--- config.mk ---
export PLATFORM = ihp-sg13g2
export DESIGN_NAME = qtree_int_serializer
export DESIGN_NICKNAME = d
export VERILOG_FILES = /design/src/rtl/mQTree.sv /design/src/rtl/qtree_frame_stack.sv /design/src/rtl/qtree_int_serializer.sv
export SDC_FILE = /design/constraint.sdc
export NUM_CORES = 2
export LEC_CHECK = 0
export BUFFER_PORTS_ARGS = -buffer_cell sg13g2_buf_2
export CAP_MARGIN = 5
export CELL_PAD_IN_SITES_DETAIL_PLACEMENT = 1
export CELL_PAD_IN_SITES_GLOBAL_PLACEMENT = 1
export CORE_ASPECT_RATIO = 1.25
export CORE_UTILIZATION = 35
export CTS_CLUSTER_DIAMETER = 80
export DETAILED_ROUTE_END_ITERATION = 10
export PLACE_DENSITY_LB_ADDON = 0.1
export SLEW_MARGIN = 20
export SYNTH_ARGS = -nofsm -noshare
export SYNTH_HDL_FRONTEND = slang
export SYNTH_MEMORY_MAX_BITS = 65536
export SYNTH_SLANG_ARGS = --single-unit
--- constraint.sdc ---
create_clock -name clk -period 4.4 [get_ports clk]
set_clock_uncertainty 0.1 [all_clocks]
set_input_delay 0 -clock clk [delete_from_list [all_inputs] [get_ports clk]]
set_output_delay 0 -clock clk [all_outputs]
set_load 0.05 [all_outputs]
--- src/rtl/mQTree.sv ---
// Shared QTree_Int types: heap word and pointer layouts, node tags, child-field
// extraction, and the serializer's FSM state and stack-frame types.
package mQTree;

    localparam int QT_ADDR_W = 16;
    localparam int QT_WORD_W = 67;

    // bit0 = valid, [16:1] = heap address
    typedef logic [QT_ADDR_W:0]   Pointer_QTree_Int_t;
    // bit0 = valid, [2:1] = tag, [66:3] = payload
    typedef logic [QT_WORD_W-1:0] QTree_Int_t;

    typedef enum logic [1:0] {
        TAG_QNONE  = 2'd0,
        TAG_QVAL   = 2'd1,
        TAG_QNODE  = 2'd2,
        TAG_QERROR = 2'd3
    } qtree_tag_e;

    typedef logic [1:0] child_idx_t;

    // One pending QNode: its word plus the child currently being visited
    typedef struct packed {
        QTree_Int_t word;
        child_idx_t idx;
    } qframe_t;

    typedef enum logic [2:0] {
        S_IDLE,
        S_READ,
        S_WAIT,
        S_EMIT,
        S_NEXT,
        S_ERR
    } ser_state_e;

    function automatic qtree_tag_e tag_of(input QTree_Int_t word);
        return qtree_tag_e'(word[2:1]);
    endfunction

    // payload is word[66:3]; children occupy consecutive 16-bit fields c0..c3
    function automatic logic [QT_ADDR_W-1:0] child_of(input logic [63:0] payload,
                                                       input child_idx_t idx);
        logic [QT_ADDR_W-1:0] child;
        unique case (idx)
            2'd0: child = payload[15:0];
            2'd1: child = payload[31:16];
            2'd2: child = payload[47:32];
            2'd3: child = payload[63:48];
        endcase
        return child;
    endfunction

endpackage

--- src/rtl/qtree_frame_stack.sv ---
// LIFO of QNode frames for the postorder walk: push/pop, in-place update of
// the top frame's child index, combinational top and depth.
module qtree_frame_stack
    import mQTree::*;
#(
    parameter int DEPTH = 64
) (
    input  logic                         clk,
    input  logic                         reset,
    input  logic                         push_i,
    input  logic                         pop_i,
    input  logic                         upd_idx_i,
    input  child_idx_t                   idx_i,
    input  qframe_t                      push_frame_i,
    output qframe_t                      top_o,
    output logic [$clog2(DEPTH+1)-1:0]   depth_o
);

    localparam int DEPTH_W = $clog2(DEPTH + 1);
    localparam int PTR_W   = (DEPTH > 1) ? $clog2(DEPTH) : 1;

    qframe_t              mem_q [DEPTH];
    logic [DEPTH_W-1:0]   depth_q, depth_d;
    logic [PTR_W-1:0]     wr_ptr, top_ptr;
    logic                 full, empty;

    assign full    = (depth_q == DEPTH_W'(DEPTH));
    assign empty   = (depth_q == '0);
    assign wr_ptr  = PTR_W'(depth_q);
    assign top_ptr = PTR_W'(depth_q - DEPTH_W'(1));
    assign top_o   = mem_q[top_ptr];
    assign depth_o = depth_q;

    always_comb begin
        depth_d = depth_q;
        if (push_i && !full) begin
            depth_d = depth_q + DEPTH_W'(1);
        end else if (pop_i && !empty) begin
            depth_d = depth_q - DEPTH_W'(1);
        end
    end

    // NOTE: frame storage has no reset; clearing depth_q alone makes every stale entry unreachable.
    always_ff @(posedge clk) begin
        if (push_i && !full) begin
            mem_q[wr_ptr] <= push_frame_i;
        end else if (upd_idx_i && !empty) begin
            mem_q[top_ptr].idx <= idx_i;
        end
    end

    always_ff @(posedge clk) begin
        if (reset) begin
            depth_q <= '0;
        end else begin
            depth_q <= depth_d;
        end
    end

endmodule

--- src/rtl/qtree_int_serializer.sv ---
// Walks a QTree_Int held in a word-addressed heap and streams its nodes in
// postorder (c0..c3, then the node) as AXI-stream words; tlast marks the root.
module qtree_int_serializer
    import mQTree::*;
#(
    parameter int STACK_DEPTH = 64,
    parameter int ADDR_W      = 16
) (
    input  logic               clk,
    input  logic               reset,
    input  Pointer_QTree_Int_t root_d,
    output logic               root_r,
    output Pointer_QTree_Int_t rd_addr_d,
    input  logic               rd_addr_r,
    input  QTree_Int_t         rd_data_d,
    output logic               rd_data_r,
    output QTree_Int_t         o_QTree_Int_tdata,
    output logic               o_QTree_Int_tvalid,
    input  logic               o_QTree_Int_tready,
    output logic               o_QTree_Int_tlast,
    output logic               err,
    output logic [15:0]        node_count
);

    localparam int DEPTH_W = $clog2(STACK_DEPTH + 1);

    ser_state_e          state_q, state_d;
    logic [ADDR_W-1:0]   cur_q, cur_d;
    QTree_Int_t          out_q, out_d;
    logic [15:0]         node_count_q, node_count_d;

    logic                push, pop, upd_idx;
    child_idx_t          next_idx;
    qframe_t             push_frame, top;
    logic [DEPTH_W-1:0]  depth;
    logic                stack_empty, stack_full;

    assign stack_empty = (depth == '0);
    assign stack_full  = (depth == DEPTH_W'(STACK_DEPTH));
    assign node_count  = node_count_q;

    qtree_frame_stack #(
        .DEPTH (STACK_DEPTH)
    ) u_stack (
        .clk          (clk),
        .reset        (reset),
        .push_i       (push),
        .pop_i        (pop),
        .upd_idx_i    (upd_idx),
        .idx_i        (next_idx),
        .push_frame_i (push_frame),
        .top_o        (top),
        .depth_o      (depth)
    );

    // NOTE: every output and next-state value gets a default first, so no path can infer a latch.
    always_comb begin
        state_d            = state_q;
        cur_d              = cur_q;
        out_d              = out_q;
        node_count_d       = node_count_q;
        push               = 1'b0;
        pop                = 1'b0;
        upd_idx            = 1'b0;
        next_idx           = top.idx + 2'd1;
        push_frame         = '{word: rd_data_d, idx: 2'd0};
        root_r             = 1'b0;
        rd_addr_d          = '0;
        rd_data_r          = 1'b0;
        o_QTree_Int_tdata  = '0;
        o_QTree_Int_tvalid = 1'b0;
        o_QTree_Int_tlast  = 1'b0;
        err                = 1'b0;

        unique case (state_q)
            S_IDLE: begin
                root_r = 1'b1;
                if (root_d[0]) begin
                    cur_d        = root_d[ADDR_W:1];
                    node_count_d = '0;
                    state_d      = S_READ;
                end
            end
            S_READ: begin
                rd_addr_d = {cur_q, 1'b1};
                if (rd_addr_r) begin
                    state_d = S_WAIT;
                end
            end
            S_WAIT: begin
                rd_data_r = 1'b1;
                if (rd_data_d[0]) begin
                    if (tag_of(rd_data_d) == TAG_QNODE) begin
                        if (stack_full) begin
                            state_d = S_ERR;
                        end else begin
                            push    = 1'b1;
                            cur_d   = child_of(rd_data_d[66:3], 2'd0);
                            state_d = S_READ;
                        end
                    end else begin
                        out_d   = rd_data_d;
                        state_d = S_EMIT;
                    end
                end
            end
            S_EMIT: begin
                o_QTree_Int_tvalid = 1'b1;
                o_QTree_Int_tdata  = {out_q[66:1], 1'b1};
                o_QTree_Int_tlast  = stack_empty;
                if (o_QTree_Int_tready) begin
                    node_count_d = node_count_q + 16'd1;
                    state_d      = stack_empty ? S_IDLE : S_NEXT;
                end
            end
            S_NEXT: begin
                // a node is emitted only after all four of its children
                if (top.idx != 2'd3) begin
                    upd_idx = 1'b1;
                    cur_d   = child_of(top.word[66:3], next_idx);
                    state_d = S_READ;
                end else begin
                    pop     = 1'b1;
                    out_d   = top.word;
                    state_d = S_EMIT;
                end
            end
            S_ERR: begin
                err = 1'b1;
            end
            default: begin
                state_d = S_IDLE;
            end
        endcase
    end

    // NOTE: sequential state uses non-blocking assignments so every register samples pre-edge values.
    always_ff @(posedge clk) begin
        if (reset) begin
            state_q      <= S_IDLE;
            cur_q        <= '0;
            out_q        <= '0;
            node_count_q <= '0;
        end else begin
            state_q      <= state_d;
            cur_q        <= cur_d;
            out_q        <= out_d;
            node_count_q <= node_count_d;
        end
    end

endmodule

==> flow_summary.yaml <==
run_status:
  status: "complete, but fails checks"
  violations: "fanout limit, setup timing"
clock_tree:
  clock-sinks: 4460
  numCtsBuffers: 762
  cts.clk_slew.worst_paths_ns: 0.03
  ctsLongestPathBuffers: 5
  cts_root_buffer: "buf_16"
  tritoncts: "built"
  ctsHtreeMaxLevel: 7
  clock_latency_ns: 0.62
flow_run:
  maxCapViolCount: 0
yosys:
  synth_ff_type: "dfrbpq_1"
  yosysTopAreaCell: "dfrbpq_1"
  synth_area_per_cell_um2: 24.6
  ys_ff_latch: 4460
  syn_inst: 15900
  synth_cell_types: 40
  synth.top_cell.area_share_pct: 55.8
  syn_area_mm2: 0.392
  yosysWarningCount: 1
  ys_seq_area_share_pct: 55.8
  ys_top_cells_by_area: "dfrbpq_1, mux2_1, mux4_1, buf_8, buf_4"
worst_setup_path:
  r2r_slack_ns: -0.02
  rr_worst_depth: 16
  cp_max_fo: 8
  reg2reg_from: "u_stack.depth_o[1]"
  crit_required_ns: 4.76
  path_class: "reg2reg"
  r2r_end: "cur_q[5]"
  cp-startpoint: "u_stack.depth_o[1]"
  cp-end-kind: "flop"
  arrival_ns: 4.78
  critPathLaunchType: "flop"
  crit_path_end: "cur_q[5]"
floorplan:
  die_w_um: 981
  die_area_mm2: 1.20
  start_util_pct: 35.1
  fp.dieH_mm: 1.22
  ioPinCount: 193
  taps: 0
  row_count: 312
  core_area_mm2: 1.12
place:
  place_inst: 21700
  port_buffers: 192
  finalWeightedCongestion: 0.514
  dp_hpwl_mm: 989
routing:
  routedWlPerCell_um: 56.5
  dr.pass1.iters: 7
  drtIter0Drc: 10300
  drc: 0
  via_count: 148000
  ant_nets: 0
  vias_per_cell: 6.47
  totalWireLength_mm: 1290
global_routing:
  grt_overflow: 0
  grt_util_all_layers_pct: 13.5
  grt_antenna_before_repair: 85
  grt_max_degree: 17
  grt_pass1_wl_mm: 1700
  grt_pass1_vias: 156000
timing:
  setup_ws_ns: -0.0180
  drv_slew: 0
  min_period_ns: 4.42
  setup_viol: 1
  hold_viol: 0
  rsz0062_at_grt: "yes"
  worstMarginPinSlew_ns: 1.17
  fin_crit_sh_pct: 100
  slew_headroom_pct: 53.3
  drv_fanout: 9
  fmax_ghz: 0.226
cells_and_area:
  nets: 22800
  drive_gt1_share_pct: 9.91
  areaGrowthSynthToFinish_pct: 20.9
  most-common-layout-cells: "mux2_1, tiehi, dfrbpq_1"
  fillers: 70000
  final_cells: 22900
  layout_commonest_cell: "mux2_1"
pwr:
  p_leak_nw: 41700
  power.density_mw_per_mm2: 217
  totalPowerFinal_mw: 103
  ir_worst_vdd_v: 0.00725
worst_hold_path:
  hold_depth: 1
  hp-class: "reg2reg"
-- critical path, stage by stage, from the launching register on --
cell and delay, ns:
dfrbpq_1 0.22, buf_1 0.15, buf_1 0.21, o21ai_1 0.28, and2_2 0.38, nor2_1 0.13
a221oi_1 0.30, and4_2 0.34, nor2_2 0.14, buf_2 0.17, nor3_2 0.22, buf_4 0.21
nor2_1 0.06, buf_1 0.16, buf_1 0.15, o21ai_1 0.89, nor2_1 0.12
-- stage by stage --
step	utilization [%]	TNS (ns)	worst slack (ns)	hold slack, ns	instance area (µm²)
2_1_floorplan	-	0	1.92	0.00188	424000
3_3_place_gp	38.7	-1657.66	-1.07	0.0949	432000
3_5_place_dp	38.7	-1566.52	-1.01	0.0991	432000
4_1_cts	42.4	0	0.000354	0.00427	473000
5_1_grt	42.4	-0.00642	-0.00642	0.0292	473000
6_report	42.5	-0.0180	-0.0180	0.172	474000
-- layout make-up --
type / instances / area, µm² / area share, %
sequential: 4460 / 218000 / 46.1
antenna: 60 / 327 / 0.0689
timing repair buffer: 3488 / 37200 / 7.85
multi-input combinational: 9426 / 147000 / 31.1
clock inverter: 26 / 167 / 0.0352
tie: 4460 / 32400 / 6.83
inverter: 139 / 767 / 0.162
clock buffer: 820 / 37100 / 7.84
-- worst min path at each step --
stage	endpoint	slack (ns)	start
finish	u_stack.mem_q[9][3]	0.17	u_stack.mem_q[9][3]
global route	u_stack.mem_q[45][7]	0.03	rd_data_d[5]
CTS	cur_q[1]	0.004	root_d[2]
detailed placement	node_count[14]	0.1	reset
global placement	node_count[12]	0.09	reset
floorplan	out_q[8]	0.002	rd_data_d[8]
-- cell usage after synthesis, types with 3 or more instances --
cell      instances
nand2b_1        224
nand3b_1         19
and3_1           21
a21oi_1         497
buf_1           328
xnor2_1          10
buf_2           631
and4_1            9
a21o_1          126
buf_4           521
nand4_1          29
mux2_1         4596
nand2_2           9
nor4_1           33
nand2_1         448
and2_1          335
or3_1            24
inv_2             4
inv_1           135
mux4_1          618
nor4_2            3
a221oi_1        325
buf_8           367
nor2b_1          97
a21oi_2           4
nor3_1          168
dfrbpq_1       4460
a22oi_1         369
nand3_1         194
or4_1            12
nor2_2            6
or2_1            74
nor2_1          402
xor2_1            8
o21ai_1         763
buf_16           24
-- where the power goes --
part | switching [mW] | internal, mW
Combinational | 3.75 | 1.93
Sequential | 0.236 | 55.6
Clock | 14.0 | 27.1
-- repair_timing --
action	CTS	global route
setup buffers	10	13
pin swaps	5	8
hold buffers	237	0
hold endpoints to repair	4144	0
setup endpoints to repair	4411	344
resized for setup	13	38
-- sequential cells by signal, indices dropped and copies added (netlist names) --
| signal | flops |
|---|---|
| state_q | 3 |
| u_stack.depth_o | 7 |
| out_q | 66 |
| node_count | 16 |
| cur_q | 16 |
| u_stack.mem_q | 4352 |
-- logic make-up (layout without fill, tap and decap cells) --
kind of cell | Yosys count | in the layout | synth area share, %
xor+xnor | 18 | 18 | 0.0667
buf+inv | 2010 | 4473 | 6.68
mux | 5214 | 5214 | 27.3
other cells | 1 | 4520 | 0.00185
simple gates | 2110 | 2110 | 4.63
flops | 4460 | 4460 | 55.8
compound gates | 2084 | 2084 | 5.57
-- metal layers --
metal	wire length, µm	global-route usage (%)
Metal2	634000	30.8
Metal3	602000	23.0
Metal4	50800	0.712
Metal5	5620	0.0825
No activity file was read; power rests on OpenSTA's default activity.
